File: src/rtl/ex_mem_redirect.sv
// EX/MEM branch/jump resolution: registers a one-cycle fetch redirect and
// squashes the wrong-path instructions that follow it.
module ex_mem_redirect #(
  parameter int FLUSH_DEPTH = 2,
  parameter int BR_SHIFT    = 2
) (
  input  logic        clk,
  input  logic        rst,
  input  logic        stall,
  input  logic        id_ex_valid,
  input  logic [31:0] id_ex_npc,
  input  logic [31:0] id_ex_imm,
  input  logic [31:0] id_ex_rs_val,
  input  logic [31:0] id_ex_rt_val,
  input  logic        id_ex_beq,
  input  logic        id_ex_bne,
  input  logic        id_ex_jump,
  input  logic [25:0] id_ex_jidx,
  output logic        ex_mem_pc_src,
  output logic [31:0] ex_mem_npc,
  output logic        ex_mem_flush,
  output logic        ex_mem_valid
);

  typedef enum logic {RUN, SQUASH} state_t;

  state_t      state_q, state_d;
  logic [2:0]  sq_cnt_q, sq_cnt_d;
  logic        pc_src_q, pc_src_d;
  logic [31:0] npc_q, npc_d;
  logic        valid_q, valid_d;

  logic        squash;
  logic        ops_eq;
  logic        take;
  logic [31:0] target;

  always_comb begin
    squash = (state_q == SQUASH);
    ops_eq = (id_ex_rs_val == id_ex_rt_val);
    take   = id_ex_valid & ~squash &
             (id_ex_jump | (id_ex_beq & ops_eq) | (id_ex_bne & ~ops_eq));
    // Jump wins over branches; both branch kinds share the same offset target.
    if (id_ex_jump) target = {id_ex_npc[31:28], id_ex_jidx, 2'b00};
    else            target = id_ex_npc + (id_ex_imm << BR_SHIFT);
  end

  always_comb begin
    state_d  = state_q;
    sq_cnt_d = sq_cnt_q;
    npc_d    = npc_q;
    valid_d  = valid_q;
    pc_src_d = 1'b0;
    if (!stall) begin
      valid_d = id_ex_valid & ~squash;
      case (state_q)
        RUN: begin
          if (take) begin
            state_d  = SQUASH;
            sq_cnt_d = 3'(FLUSH_DEPTH);
            pc_src_d = 1'b1;
            npc_d    = target;
          end
        end
        SQUASH: begin
          sq_cnt_d = sq_cnt_q - 3'd1;
          if (sq_cnt_q == 3'd1) state_d = RUN;
        end
        default: state_d = RUN;
      endcase
    end
  end

  always_ff @(posedge clk or negedge rst) begin
    if (!rst) begin
      state_q  <= RUN;
      sq_cnt_q <= 3'd0;
      pc_src_q <= 1'b0;
      npc_q    <= 32'd0;
      valid_q  <= 1'b0;
    end else begin
      state_q  <= state_d;
      sq_cnt_q <= sq_cnt_d;
      pc_src_q <= pc_src_d;
      npc_q    <= npc_d;
      valid_q  <= valid_d;
    end
  end

  assign ex_mem_pc_src = pc_src_q;
  assign ex_mem_npc    = npc_q;
  assign ex_mem_flush  = (state_q == SQUASH);
  assign ex_mem_valid  = valid_q;

endmodule
File: config.mk
export PLATFORM = asap7
export DESIGN_NAME = ex_mem_redirect
export DESIGN_NICKNAME = d
export VERILOG_FILES = /design/src/rtl/ex_mem_redirect.sv
export SDC_FILE = /design/constraint.sdc
export NUM_CORES = 1
export LEC_CHECK = 0
export ABC_CLOCK_PERIOD_IN_PS = 702
export BUFFER_PORTS_ARGS = -buffer_cell BUFx4_ASAP7_75t_R
export CAP_MARGIN = 20
export CORE_MARGIN = 1.2
export CORE_UTILIZATION = 55
export CORNER = TC
export DETAILED_ROUTE_END_ITERATION = 10
export GPL_TIMING_DRIVEN = 0
export PLACE_DENSITY_LB_ADDON = 0.05
export SYNTH_ARGS = -nofsm -noshare
export SYNTH_HDL_FRONTEND = slang
export SYNTH_SLANG_ARGS = --single-unit
File: constraint.sdc
# times in ps, capacitances in fF
create_clock -name clk -period 702 [get_ports clk]
set_input_delay 70.2 -clock clk [delete_from_list [all_inputs] [get_ports clk]]
set_output_delay 70.2 -clock clk [all_outputs]
set_load 2 [all_outputs]
# Yosys cells after proc, flatten, opt, wreduce, memory -nomap -nowiden
# Index checks and enable logic that the tools add are counted.
# totals
register_bits	38
input_bits	161
wordCells	29
# classes
addsub	2
n_eq_ne	3
n_mux	8
bitwise_logic	9
n_reduce_logical	2
# ops
operator	n
32-bit adder	1
32-bit == test	1
32-bit two-way mux	1
3-bit case mux with 2 select lines	1
1-bit bitwise AND	4
1-bit two-way mux	4
3-bit by 1-bit == test with 1-bit output (second input constant)	1
3-bit two-way mux	1
1-bit inverter	3
3-bit AND reduction	1
3-bit by 1-bit subtractor with 3-bit output (second input constant)	1
2-bit != test (second input constant)	1
1-bit bitwise OR	2
1-bit case mux with 2 select lines	1
2-bit AND reduction	1

# Longest topological paths before layout
# Gate-level depths: netlist (run 1).
# logic_depth
depth_word	8
ltp_mapped	11
mapped_depth_nobuf	11

# Least setup slack after synthesis (run 1)
# No wires, ideal clock.
# synth_path
path_kind	input-to-reg
startpoint	input id_ex_imm[0]
endpoint	register npc_q[24], in the netlist ex_mem_npc[24]
setup_ps	19.6
arrival_ps	372.7
required_ps	682.4
slack_ps	309.7
stages	11
path_buffers	0
cell_sequence	AND2x2 > FAx1 > INVx1 > MAJx2 > OA211x2 > OR4x1 > AO31x2 > AO221x1 > XOR2x2 > OA211x2 > AO21x1
# synth_via
elab_chain_len	2
# synth_rtl
element	line_no	source
start, declared	12	input logic [31:0] id_ex_imm,
32-bit adder	45	else target = id_ex_npc + (id_ex_imm << BR_SHIFT);
32-bit two-way mux	44	if (id_ex_jump) target = {id_ex_npc[31:28], id_ex_jidx, 2'b00};
end signal, assigned	85	npc_q <= npc_d;
end, declared	30	logic [31:0] npc_q, npc_d;
# No other way between the ends.
# A chain may end at the register's enable or synchronous reset.

# Final worst setup path (run 1)
# Ends and elaborated chain as after synthesis.

==> results by stage, run 1 <==
Placement:
- The number of I/O port buffers is approximately 190.
- The half-perimeter wire length after placement is between 1000 and 1500 um.
- Prior to clock tree synthesis, the placed netlist has a worst setup slack of around 270 ps.
- The congestion estimate from routability-driven global placement came to 0.5978.

Power and ir drop:
- In this run the power density over the cells is around 4600 nW/um^2.
- The leakage power figure is ~70 nW.
- Overall power consumption after layout is estimated at around 0.40 mW.
- The worst-case IR drop observed on VDD is ~4.1 mV.

Setup path:
- The worst setup path is captured at a flop.
- The critical path capture point is ex_mem_npc[24].
- The required time of the worst setup path is 741 ps.
- Tracing the worst setup path back leads to its startpoint at id_ex_imm[0].
- The origin of the critical flop-to-flop path is ex_mem_flush.
- The arrival time at the worst endpoint is approximately 410 ps.
- The register-to-register path setup slack is about 400 ps.
- The biggest fanout along the worst timing path is 3.
- STA classifies the critical path startpoint as an input pin.
- For the worst flop-to-flop path, the logic depth is 5.
- By startpoint and endpoint, the worst setup path is classified as input pin to flop.
- The end of the worst register-to-register path is ex_mem_npc[14].

Clock tree:
- CTS saw 38 sinks.
- The clock tree buffer depth is 2.
- TritonCTS built the clock tree.
- The quantity of hold-fixing buffers added after cts is 0.
- Buffers inserted during clock tree synthesis total 5.
- Clock-pin slew was measured on the worst setup and hold paths at about 22 ps.
- The buffers inserted during post-CTS setup optimization is 0.
- Once the clock tree was built, the resizer swapped 0 gates to a different size.
- The later-pin clock latency in the skew report is 56 ps.
- The root buffer cell is BUFx4_ASAP7_75t_R.
- The deepest level of the CTS H-tree is 2.

Timing:
- The worst clock skew is ~3.1 ps.
- The worst path uses a little over half of the clock period.
- For the final routed database, the setup TNS stands at 0 ps.
- In the post-route analysis, the smallest setup slack over all paths is roughly 330 ps.
- The number of setup violations in the final report is 0.
- Setup repair after global routing left no endpoint under its margin.
- The total count of max-transition violations in the final report is 0.
- Measured against its own limit, the worst slew margin works out to 70.81%.
- The hold violation total from the final report is 0.
- For the pin with the worst max-slew slack, the measured transition is 93.40 ps.
- Based on the critical path, the design can be clocked at up to ~2.7 GHz.
- The tightest hold path in the finished design has a slack of about 24 ps.
- The minimum clock period is around 380 ps.

Global route:
- Entering global routing, the biggest net connects 39 pins.
- The global routing M2 resource utilization is a little over a fifth.
- Across every metal layer, demand over resource in global routing totals approximately 11%.
- In this run the most used layer during global routing was M2.
- The number of global-route vias before repair was ~5500.
- The M3 global-route usage is 20.69%.
- The first global-routing pass estimated around 2500 um of wire.
- The total overflow left after global routing is 0.
- Global routing consumed, on the M4 layer, 4.750% of the routing resources.

Yosys:
- The synthesis warning total is 1.
- Summing every instance area after synthesis gives between 60 and 70 sq um.
- After technology mapping, the gate count stands at 500.
- The dominant cell type by area after synthesis is DFFASRHQNx1_ASAP7_75t_R.
- Counting flops and latches in the post-synthesis netlist gives 38.
- In the synthesized netlist the dominant register cell turns out to be DFFASRHQNx1_ASAP7_75t_R.
- In this run the biggest area consumer among cell types represents ~23% of the synthesized area.
- The share of synthesized registers carrying an async set or reset is between 90% and 100%.
- The average cell area after synthesis is between 0.1 and 0.15 sq um.
- The count of unique library cells instantiated by Yosys is 36.
- By area the synthesized netlist is led by DFFASRHQNx1_ASAP7_75t_R, XNOR2x2_ASAP7_75t_R, XOR2x2_ASAP7_75t_R.
- After synthesis, flip-flops and latches occupy a little under a quarter of the total area.

Routing:
- The via density per instance is 6.724.
- The DRC violation count after routing is 0.
- The first detailed-routing pass ran for 4 iterations.
- The remaining antenna violation count after routing is 0.
- Wires add up to between 1500 and 2000 um.
- Dividing the detail-routed wire length by the instance count gives 1.905 um.
- The count of routing violations after the opening detailed-route iteration is between 80 and 90.
- For this block, the via count after detailed routing is between 5000 and 6000.

Die:
- The number of standard-cell rows in the floorplan is 39.
- Once the floorplan was initialized, standard cells occupied between 50% and 60% of the core.
- The floorplan step defined a die boundary enclosing 172.8 sq um.
- The total area inside the core boundary comes to about 110 sq um.
- Pin placement for this block handled roughly 200 I/O pins.
- The die is between 10 and 15 um tall.
- The die is 13.14 um wide.

Finish:
- The post-synthesis to final-layout area growth is 37.66%.
- The layout cell share with drive strength beyond 1 is between 50% and 60%.
- The end-of-flow core utilization is 77.64%.
- The total inserted antenna cells is 0.
- In the final design database the tool counted between 800 and 900 nets.

Run status:
- The flow ran to the end, and the final reports show no timing, DRC or antenna violations.

Job:
- Across the run, the number of max-cap violations was 0.

Hold path:
- The worst min-delay path category is input pin to async pin.
## routing by layer
metal,share of wire (%),up-vias,wire (um)
M2,33,2821,513
M3,46,375,714
M5,8.0,2,124
M7,0,-,0
M4,13,105,195
M1,-,2157,-
M6,0,0,0
## placed cells by master (no fill, tap or decap), types with 18 or more instances in the layout
cell type and instances:
BUFx4_ASAP7_75t_R 194, AND3x1_ASAP7_75t_R 25, NAND2x1_ASAP7_75t_R 25, XNOR2x2_ASAP7_75t_R 51, XOR2x2_ASAP7_75t_R 31, OA211x2_ASAP7_75t_R 28
AO21x1_ASAP7_75t_R 49, DFFASRHQNx1_ASAP7_75t_R 38, TIEHIx1_ASAP7_75t_R 38, BUFx2_ASAP7_75t_R 18, MAJx2_ASAP7_75t_R 29, AND2x2_ASAP7_75t_R 55
INVx1_ASAP7_75t_R 54
## cell usage after synthesis, types with 10 or more instances
cell type                 n
AND2x2_ASAP7_75t_R       55
AND3x1_ASAP7_75t_R       25
AND4x1_ASAP7_75t_R       15
AO21x1_ASAP7_75t_R       49
AO221x1_ASAP7_75t_R      10
AOI21x1_ASAP7_75t_R      16
BUFx2_ASAP7_75t_R        16
DFFASRHQNx1_ASAP7_75t_R  38
INVx1_ASAP7_75t_R        54
MAJx2_ASAP7_75t_R        29
NAND2x1_ASAP7_75t_R      25
OA211x2_ASAP7_75t_R      28
OR2x2_ASAP7_75t_R        11
XNOR2x2_ASAP7_75t_R      51
XOR2x2_ASAP7_75t_R       31
## power by group
group          internal [mW]  switching (mW)  total, mW
logic                  0.140           0.100      0.240
registers              0.106          0.0170      0.123
clock network         0.0162          0.0202     0.0364
total                  0.263           0.137      0.400
## critical path: stages
cell and delay [ps]:
BUFx4_ASAP7_75t_R 24, AND2x2_ASAP7_75t_R 25, FAx1_ASAP7_75t_R 29, INVx1_ASAP7_75t_R 17, MAJx2_ASAP7_75t_R 32, OA211x2_ASAP7_75t_R 36, OR4x1_ASAP7_75t_R 48, AO31x2_ASAP7_75t_R 27
AO221x1_ASAP7_75t_R 30, XOR2x2_ASAP7_75t_R 34, OA211x2_ASAP7_75t_R 25, AO21x1_ASAP7_75t_R 16
## metrics by stage
stage / std cells / cell area [sq um]
after floorplan: 537 / 65.11
after global placement: 804 / 86.68
after detailed placement: 804 / 86.68
after CTS: 812 / 87.41
after global routing: 812 / 87.41
final: 812 / 87.41
## flip-flops by register name (all words and copies together) (netlist names)
name,flops
ex_mem_pc_src,1
sq_cnt_q,3
ex_mem_flush,1
ex_mem_valid,1
ex_mem_npc,32
## cell families (layout without fill, tap and decap cells)
logic type / count (synthesis) / count (layout) / share of synthesized area [%]
compound gates: 127 / 127 / 22.69
xor+xnor: 83 / 83 / 20.99
fa+ha+maj: 30 / 30 / 6.315
buf+inv: 71 / 268 / 5.695
flops: 38 / 38 / 22.69
other cells: 1 / 38 / 0.06889
simple gates: 150 / 150 / 21.56
## worst min-delay path by stage
stage,from,cells past startpoint,to
after floorplan,rst,0,ex_mem_flush
after global placement,ex_mem_npc[21],1,ex_mem_npc[21]
after detailed placement,ex_mem_npc[5],1,ex_mem_npc[5]
after CTS,rst,1,sq_cnt_q[0]
after global routing,rst,1,ex_mem_valid
final,rst,1,ex_mem_valid
## final cells by class
cell class,count,area (sq um)
repair buffers,189,19.29
plain buffers,17,1.254
flip-flops and latches,38,14.41
fillers,641,25.18
tie cells,38,1.662
multi-input cells,390,45.43
clock buffers,7,0.6561
clock inverters,1,0.07290
inverters,54,2.362
well taps,78,2.274
Power figures use the tool's default switching activity.
==> run 2: changes to the inputs <==
- ABC_AREA: not set -> 1
- ABC_CLOCK_PERIOD_IN_PS: 702 -> 392
- clock period: 702 -> 392 ps (I/O delays scaled with it)
==> run 2 against run 1 <==
  * Synthesized cell count is 61% higher
  * Clock power is 130% higher
  * Via count is 28% higher
  * Cell count is 40% higher
  * Count of clock-buffer cells in the layout stayed put
  * Worst hold slack worse by 14 ps
  * Global-route usage is 0.59 points lower
  * Total power is 110% higher
  * Combinational power is 130% higher
  * First-iteration DRC count is 45% higher
  * Synthesized area is 45% higher
  * Critical endpoint is now ex_mem_npc[22]
  * Largest cell class unchanged
==> results by stage, run 2 <==
Run status:
- The flow ran to the end, and the final reports show no timing, DRC or antenna violations.

Setup path:
- The cell type with the highest occurrence count on the critical path is OAI21x1_ASAP7_75t_R.
- Traced cell by cell, the critical path runs through BUFx4 > AND2x2 > FAx1 > INVx1 > NAND2x1 > AOI21x1 > NAND2x1 > INVx1 > OAI21x1 > OAI21x1 > OAI21x1 > NOR2x1 > OAI21x1.
- The origin of the critical flop-to-flop path is ex_mem_flush.
- The kind of critical path is input pin to flop.
- The critical path contains buffers and inverters numbering 3 combined.
- The worst-case reg-to-reg path depth is 6.
- Along the worst path, the maximum fanout reaches 4.
- In this design, the stage delay of the slowest critical-path cell is roughly 28 ps.
- Among all stages on the critical path, the largest delay is contributed by FAx1_ASAP7_75t_R.
- STA puts the critical path data arrival time at approximately 310 ps.
- The register-to-register path setup slack is between 150 and 200 ps.
- The family with the most delay on the worst path is compound AO/OA/AOI/OAI gates.
- The required time of the worst setup path is about 430 ps.
- The end of the worst register-to-register path is ex_mem_npc[24].
- The worst setup path is captured at a flop.
- The startpoint class of the critical path is an input pin.

Routing:
- The DRC violation count after routing is 0.
- The total wire length is slightly below 2000 um.
- After the first detailed-routing iteration, the DRC count stood at 119.
- The number of detailed-routing iterations run before antenna repair is 4.
- The number of vias in the routed layout is about 7000.
- The via density per instance is 6.144.
- After detailed routing, the average wire length per cell comes to between 1.5 and 2 um.
- The count of nets left with antenna violations once routing finished came out at 0.

Placement:
- The placer's final routability congestion estimate is approximately 0.57.
- Once detailed placement completed, the half-perimeter wirelength came to 1778 um.
- The count of buffers added on input and output ports is 192.
- In this run, placement finished with an instance count of 1130.
- The total cell area at the placement stage is 116.0 sq um.

Die:
- The total core area is between 150 and 200 sq um.
- The die is 15.34 um tall.
- The number of standard-cell rows in the floorplan is between 40 and 50.
- The die covers between 200 and 250 sq um.
- The floorplan step set the die width to 15.34 um.
- The initial utilization of the core area, before any placement, comes to a little under three fifths.
- For this design the top-level I/O count stands at about 200.

Clock tree:
- The number of gates given a new drive strength after cts is 0.
- The CTS tree is done.
- The number of sinks driven by the clock tree is 38.
- The deepest level of the CTS H-tree is 2.
- The root buffer cell is BUFx4_ASAP7_75t_R.
- The clock transition at the register clock pins on the worst setup and hold paths after CTS is 23 ps.
- The buffers inserted during post-CTS setup optimization is 0.
- The clock tree buffer depth is 2.
- Buffers inserted during clock tree synthesis total 5.
- Buffers inserted to repair hold after CTS numbered 1.
- The later-pin clock latency in the skew report is roughly 57 ps.

Yosys:
- The synthesized design spends more area on one cell type than any other, namely NAND2x1_ASAP7_75t_R.
- In the post-synthesis netlist, the biggest area contributors are NAND2x1_ASAP7_75t_R, DFFASRHQNx1_ASAP7_75t_R, OAI21x1_ASAP7_75t_R.
- Counting instances in the post-synthesis netlist gives the leading cell types as NAND2x1_ASAP7_75t_R, INVx1_ASAP7_75t_R, NOR2x1_ASAP7_75t_R, OAI21x1_ASAP7_75t_R, AOI21x1_ASAP7_75t_R.
- The synthesis-stage register bit count is 38.
- Synthesis handed over a netlist of approximately 810 instances.
- A synthesized cell averages around 0.11 sq um.
- The predominant post-synthesis flop cell is DFFASRHQNx1_ASAP7_75t_R.
- The netlist uses 29 different library cells.
- The share of synthesized area in the top cell type comes to roughly 16%.
- The portion of the post-synthesis area used by sequential elements is between 15 and 20%.
- The share of synthesized registers carrying an async set or reset is 100.0%.
- The synthesized area is between 90 and 100 sq um.
- NAND2x1_ASAP7_75t_R is the most common cell in the netlist.
- The synthesis warning total is 1.

Power and ir drop:
- The areal power density over the cells is 7215 nW/um^2.
- The leakage power figure is just under 90 nW.
- The maximum resistive drop on vdd is ~3.0 mV.
- The overall power is 0.8445 mW.

Finish:
- The register with the most flip-flops in the layout has 32 of them.
- The layout cell share with drive strength beyond 1 is roughly a third.
- In the layout the commonest cells are BUFx4_ASAP7_75t_R, NAND2x1_ASAP7_75t_R, INVx1_ASAP7_75t_R, NOR2x1_ASAP7_75t_R, OAI21x1_ASAP7_75t_R.
- In the final design database the tool counted roughly 1200 nets.
- The final non-filler cell total is approximately 1100.
- Summing all non-filler instances in the final layout gives an area of approximately 120 sq um.
- The leading cell type in the layout, fill and taps excluded is BUFx4_ASAP7_75t_R.
- The total inserted antenna cells is 0.
- The filler cells instantiated in the layout total between 900 and 1000.
- Relative to the synthesized area, the layout overhead comes to 27.17%.

Global route:
- For this run the aggregate overflow at the end of global routing stands at 0.
- The first global-routing pass estimated approximately 3100 um of wire.
- The global router's overall resource usage is 10.19%.
- The number of global-route vias before repair is ~6900.
- Entering global routing, the biggest net connects 39 pins.

Hold path:
- The worst min-delay path category is input pin to async pin.

Timing:
- The routed design could run at a clock period as short as about 270 ps.
- The hold violation total from the final report is 0.
- Headroom to the max-slew limit came out at roughly 69%.
- The worst clock skew is around 3.8 ps.
- The total count of max-transition violations in the final report came to 0.
- The number of setup violations in the final report is 0.
- For the pin with the worst max-slew slack, the measured transition is 98.33 ps.
- The share of the cycle needed by the critical path after routing is a little over two thirds.
- Derived from the worst setup path, the maximum achievable clock frequency is around 3.7 GHz.
- The setup TNS is 0 ps.
- Setup repair after global routing left no endpoint under its margin.

Job:
- Max-cap violations in this run came to 0.
-- run 2: cell types whose count changed after synthesis, moves of 16 or more --
| cell | previous run | this run |
|---|---|---|
| NAND2x1_ASAP7_75t_R | 25 | 166 |
| NOR2x1_ASAP7_75t_R | 3 | 103 |
| OAI21x1_ASAP7_75t_R | 5 | 82 |
| AOI21x1_ASAP7_75t_R | 16 | 76 |
| INVx1_ASAP7_75t_R | 54 | 111 |
| AND2x2_ASAP7_75t_R | 55 | 26 |
| AO21x1_ASAP7_75t_R | 49 | 20 |
| MAJx2_ASAP7_75t_R | 29 | 1 |
| OA211x2_ASAP7_75t_R | 28 | 0 |
| AND3x1_ASAP7_75t_R | 25 | 1 |
| XNOR2x1_ASAP7_75t_R | 1 | 20 |
| XNOR2x2_ASAP7_75t_R | 51 | 35 |
-- run 2: stage by stage --
step	setup slack [ps]	utilization [%]	hold WS (ps)
after global placement	61.05	71.12	56.57
final	119.8	71.77	9.750
after floorplan	115.7	-	18.04
after CTS	121.0	71.77	8.913
after global routing	112.7	71.77	7.545
after detailed placement	59.39	71.12	56.99
-- run 2: routing by layer --
layer	global-route usage, %	vias to the layer above	wire (um)
M5	3.432	2	133
M4	2.477	118	210
M3	20.37	383	899
M2	23.29	3608	691
M6	0	2	0
M1	-	2885	-
M7	0	-	0
-- run 2: cell families (layout without fill, tap and decap cells) --
family,after synthesis,count (layout),share of synthesized area (%)
AO/OA/AOI/OAI,189,189,23.33
buffers and inverters,130,331,6.954
flip-flops,38,38,15.65
AND/OR/NAND/NOR,335,335,33.63
XOR/XNOR,112,112,20.02
other,1,38,0.04752
adder cells (fa/ha/maj),2,2,0.3643
-- run 2: worst max path at each step --
stage                 startpoint             end  slack (ps)  depth (start not counted)
floorplan           id_ex_imm[0]  ex_mem_npc[22]         116                         12
CTS                 id_ex_imm[0]  ex_mem_npc[22]         121                         13
global route        id_ex_imm[0]  ex_mem_npc[16]         113                         12
global placement    id_ex_imm[0]  ex_mem_npc[22]          61                         13
finish              id_ex_imm[0]  ex_mem_npc[22]         120                         13
detailed placement  id_ex_imm[0]  ex_mem_npc[22]          59                         13
-- run 2: power by group --
part	internal, mW	switching (mW)
registers	0.187	0.0250
logic	0.261	0.288
clock network	0.0434	0.0402
-- run 2: worst reg2reg max path: cells and delay by family, from the launching register on --
| family | cells | stage delay, ps |
|---|---|---|
| AND/OR/NAND/NOR | 2 | 59 |
| buffers and inverters | 2 | 51 |
| AO/OA/AOI/OAI | 2 | 34 |
| flip-flops | 1 | 72 |
-- run 2: cell type report --
cell class / count / area, sq um / area share, %
repair buffers: 193 / 19.67 / 16.80
plain buffers: 14 / 1.254 / 1.071
well taps: 94 / 2.741 / 2.342
multi-input cells: 638 / 71.19 / 60.82
tie cells: 38 / 1.662 / 1.420
clock buffers: 7 / 0.8894 / 0.7598
flip-flops and latches: 38 / 14.41 / 12.31
clock inverters: 1 / 0.08748 / 0.07474
inverters: 116 / 5.147 / 4.397
==> run 3: changes to the inputs <==
- ABC_AREA: 1 -> 0
- ABC_CLOCK_PERIOD_IN_PS: 392 -> 260
- CORE_UTILIZATION: 55 -> 51
- clock period: 392 -> 260 ps (I/O delays scaled with it)
==> run 3 against run 2 <==
  * The run now ends with negative setup slack unresolved
  * Total power is 34% higher
  * Non-clock buffer count is 32 higher
  * Critical path depth is 1 lower
  * Sequential cell count stayed put
  * Clock skew is 0.93 ps lower
  * Sequential power is 55% higher
  * Via count is 17% lower
  * Cell area is 21% lower
  * Worst setup slack worse by 170 ps
  * Critical path type unchanged
==> results by stage, run 3 (synthesis results as in run 1) <==
Run status:
- The run finished, with violations left.
- The final reports fail on negative setup slack.

Timing:
- The routed design could run at a clock period as short as roughly 310 ps.
- Of the available clock period, the critical path in the final layout requires 121.1%.
- The hold violation total from the final report is 0.
- Final hold analysis gives a worst-case slack of 7.469 ps.
- The number of setup violations in the final report is 29.
- The total count of max-transition violations in the final report is 0.
- Setup repair after global routing could not meet its margin everywhere.
- Adding up every negative setup slack in the final design gives -519.6 ps.
- The worst slew margin relative to its limit is 75.83%.
- The maximum achievable frequency is ~3.2 GHz.
- After layout, the worst setup slack is -54.98 ps.
- The actual transition at the worst max-transition pin is between 70 and 80 ps.
- The worst clock skew is 2.874 ps.

Finish:
- The final non-filler cell total is approximately 850.
- The number of antenna diodes in the final layout is 0.
- The top cell types in the final layout, fill and taps aside, are BUFx4_ASAP7_75t_R, BUFx4f_ASAP7_75t_R, INVx1_ASAP7_75t_R, XNOR2x2_ASAP7_75t_R, AND2x2_ASAP7_75t_R.
- The end-of-flow core utilization is between 70 and 80%.
- The layout cell share with drive strength beyond 1 is between 60 and 70%.
- For this run, the post-layout net count is slightly above 900.
- The area taken by flip-flops and latches is 14.41 sq um.
- The leading cell type in the layout, fill and taps excluded is BUFx4_ASAP7_75t_R.
- In the final layout, the multi-input gates occupy roughly 46 sq um.
- The register with the most flip-flops in the layout has 32 of them.
- The number of fill cells in the layout is around 620.
- The post-synthesis to final-layout area growth is 46.43%.

Global route:
- The number of global-route vias before repair is ~5700.
- The maximum number of pins on one net before global-route repair is 30.
- The global router's overall resource usage is roughly 11%.
- Summed over all layers, the global routing overflow is 0.
- The first-pass GRT wire length is between 2000 and 3000 um.

Clock tree:
- The clock transition at the register clock pins on the worst setup and hold paths after CTS is about 24 ps.
- The number of clock buffers added by TritonCTS is 5.
- The number of sinks driven by the clock tree is 38.
- The H-tree generated during clock tree synthesis spans 2 levels.
- No sink is reached through more buffers than the 2 on the longest clock path.
- The CTS tree is done.
- The later-pin clock latency in the skew report is approximately 56 ps.
- The root buffer cell is BUFx4_ASAP7_75t_R.

Setup path:
- The critical path is of the input pin to flop type.
- The critical path endpoint category is a flop.
- STA puts the critical path data required time at 299 ps.
- The arrival time at the worst endpoint is 354 ps.
- In this run the worst path has a maximum fanout of 3.
- The startpoint class of the critical path is an input pin.
- In this run the register-to-register setup slack is between 6 and 7 ps.

Job:
- The reported max-cap violation count is 0.

Placement:
- The placer's final routability congestion estimate is about 0.57.
- The half-perimeter wire length after placement is between 1000 and 1500 um.
- The number of I/O port buffers is 189.
- After detailed placement, the design holds a cell count of slightly above 800.
- The worst slack at placement is -129.1 ps.

Power and ir drop:
- For this design the ratio of total power to cell area is ~12000 nW/um^2.
- The portion of total power attributed to sequential cells is 29.0%.
- The fraction of power consumed by the clock network is 9.1%.
- The fraction of power spent switching nets is 34.85%.
- Cell internal power was estimated by the tool at 0.7385 mW.
- The leakage power figure is ~80 nW.
- The combinational share of power is between 60 and 70%.
- In this run the power spent charging and discharging nets is 0.3950 mW.
- Across the VDD grid, the largest voltage drop is a little under 9 mV.

Die:
- The die is around 14 um wide.
- The count of pins on the block boundary is slightly below 200.
- The effective utilization at floorplan is about 53%.
- Row generation in the floorplan step produced 40 rows.
- The core region is approximately 120 sq um.
- The vertical die dimension is approximately 14 um.
- The floorplan die area is roughly 180 sq um.

Routing:
- Using the TritonRoute via totals, the vias-per-cell ratio works out to a little under 7.
- In this run the remaining antenna-violating nets after routing total 0.
- The M3 wire length is between 800 and 900 um.
- The first detailed-routing pass took 3 iterations.
- The wire length per cell is 2.022 um.
- For this block, the routed nets add up to between 1500 and 2000 um of wire.
- For this block, the via count after detailed routing is ~5800.
- The routed design uses roughly 180 um of M4 wire.
- The DRC violation count after routing is 0.
- The wire length on M2 is about 560 um.
- The count of routing violations after the opening detailed-route iteration is 113.

Hold path:
- The tightest min-delay check is of the input pin to async pin type.
==> run 3: cell types whose count changed in the layout (fill, tap and decap cells not counted), moves of 20 or more <==
cell and change:
AND2x2_ASAP7_75t_R +25, AND3x1_ASAP7_75t_R +23, AO21x1_ASAP7_75t_R +28, AOI21x1_ASAP7_75t_R -60, BUFx3_ASAP7_75t_R +20, BUFx4_ASAP7_75t_R -74, BUFx4f_ASAP7_75t_R +60, INVx1_ASAP7_75t_R -58
MAJx2_ASAP7_75t_R +28, NAND2x1_ASAP7_75t_R -142, NOR2x1_ASAP7_75t_R -100, OA211x2_ASAP7_75t_R +28, OAI21x1_ASAP7_75t_R -77
==> run 3: metrics by stage <==
step           instance area, sq um  power (mW)
3_3_place_gp                  87.14      0.9908
6_report                      92.98       1.134
5_1_grt                       92.98       1.173
4_1_cts                       91.97       1.130
2_1_floorplan                 65.52      0.7383
3_5_place_dp                  87.14       1.000
==> run 3: final cells by class <==
type                            count  area share [%]
Sequential cell                    38           15.49
Tie cell                           38           1.788
Inverter                           54           2.572
Multi-Input combinational cell    390           49.21
Clock inverter                      3          0.2666
Clock buffer                        5          0.5488
Buffer                             17           1.866
Tap cell                           80           2.509
Timing Repair Buffer              222           25.75
==> run 3: worst paths after layout <==
check                              start        endpoint  depth (start not counted)
hold reg to reg            ex_mem_npc[7]   ex_mem_npc[7]                          1
hold / removal                       rst   ex_mem_pc_src                          3
max in group asynchronous            rst  ex_mem_npc[28]                          4
min in group clk            id_ex_npc[0]   ex_mem_npc[0]                          3
setup / recovery            id_ex_imm[0]  ex_mem_npc[24]                         12
setup reg to reg            ex_mem_flush  ex_mem_npc[28]                          6
==> run 3: worst max-delay path: stages <==
cell	delay, ps
BUFx12f_ASAP7_75t_R	13
AND2x4_ASAP7_75t_R	19
FAx1_ASAP7_75t_R	27
INVx1_ASAP7_75t_R	16
MAJx2_ASAP7_75t_R	30
OA211x2_ASAP7_75t_R	37
OR4x1_ASAP7_75t_R	49
AO31x2_ASAP7_75t_R	28
AO221x1_ASAP7_75t_R	31
XOR2x2_ASAP7_75t_R	34
OA211x2_ASAP7_75t_R	25
AO21x1_ASAP7_75t_R	16
==> run 3: power by group through the flow <==
stage,Combinational [mW],Clock [mW],Sequential [mW]
after global routing,0.730,0.109,0.334
after floorplan,0.408,0,0.331
after detailed placement,0.663,0,0.337
after CTS,0.696,0.104,0.329
final,0.701,0.104,0.329
after global placement,0.656,0,0.335
==> run 3: layer usage <==
metal	vias up	part of all wire [%]	global-route usage, %
M2	2983	33	23.09
M7	-	0	0
M3	442	47	22.20
M5	0	9.7	6.144
M4	135	10	3.150
M1	2224	-	-
M6	0	0	0
==> run 3: what timing repair did <==
action / in CTS / in global routing
setup buffers: 18 / 8
setup endpoints to repair: 35 / 32
gates cloned: 3 / 0
pin swaps: 78 / 33
resized for setup: 97 / 8
hold endpoints to repair: 39 / 0
hold buffers: 4 / 0
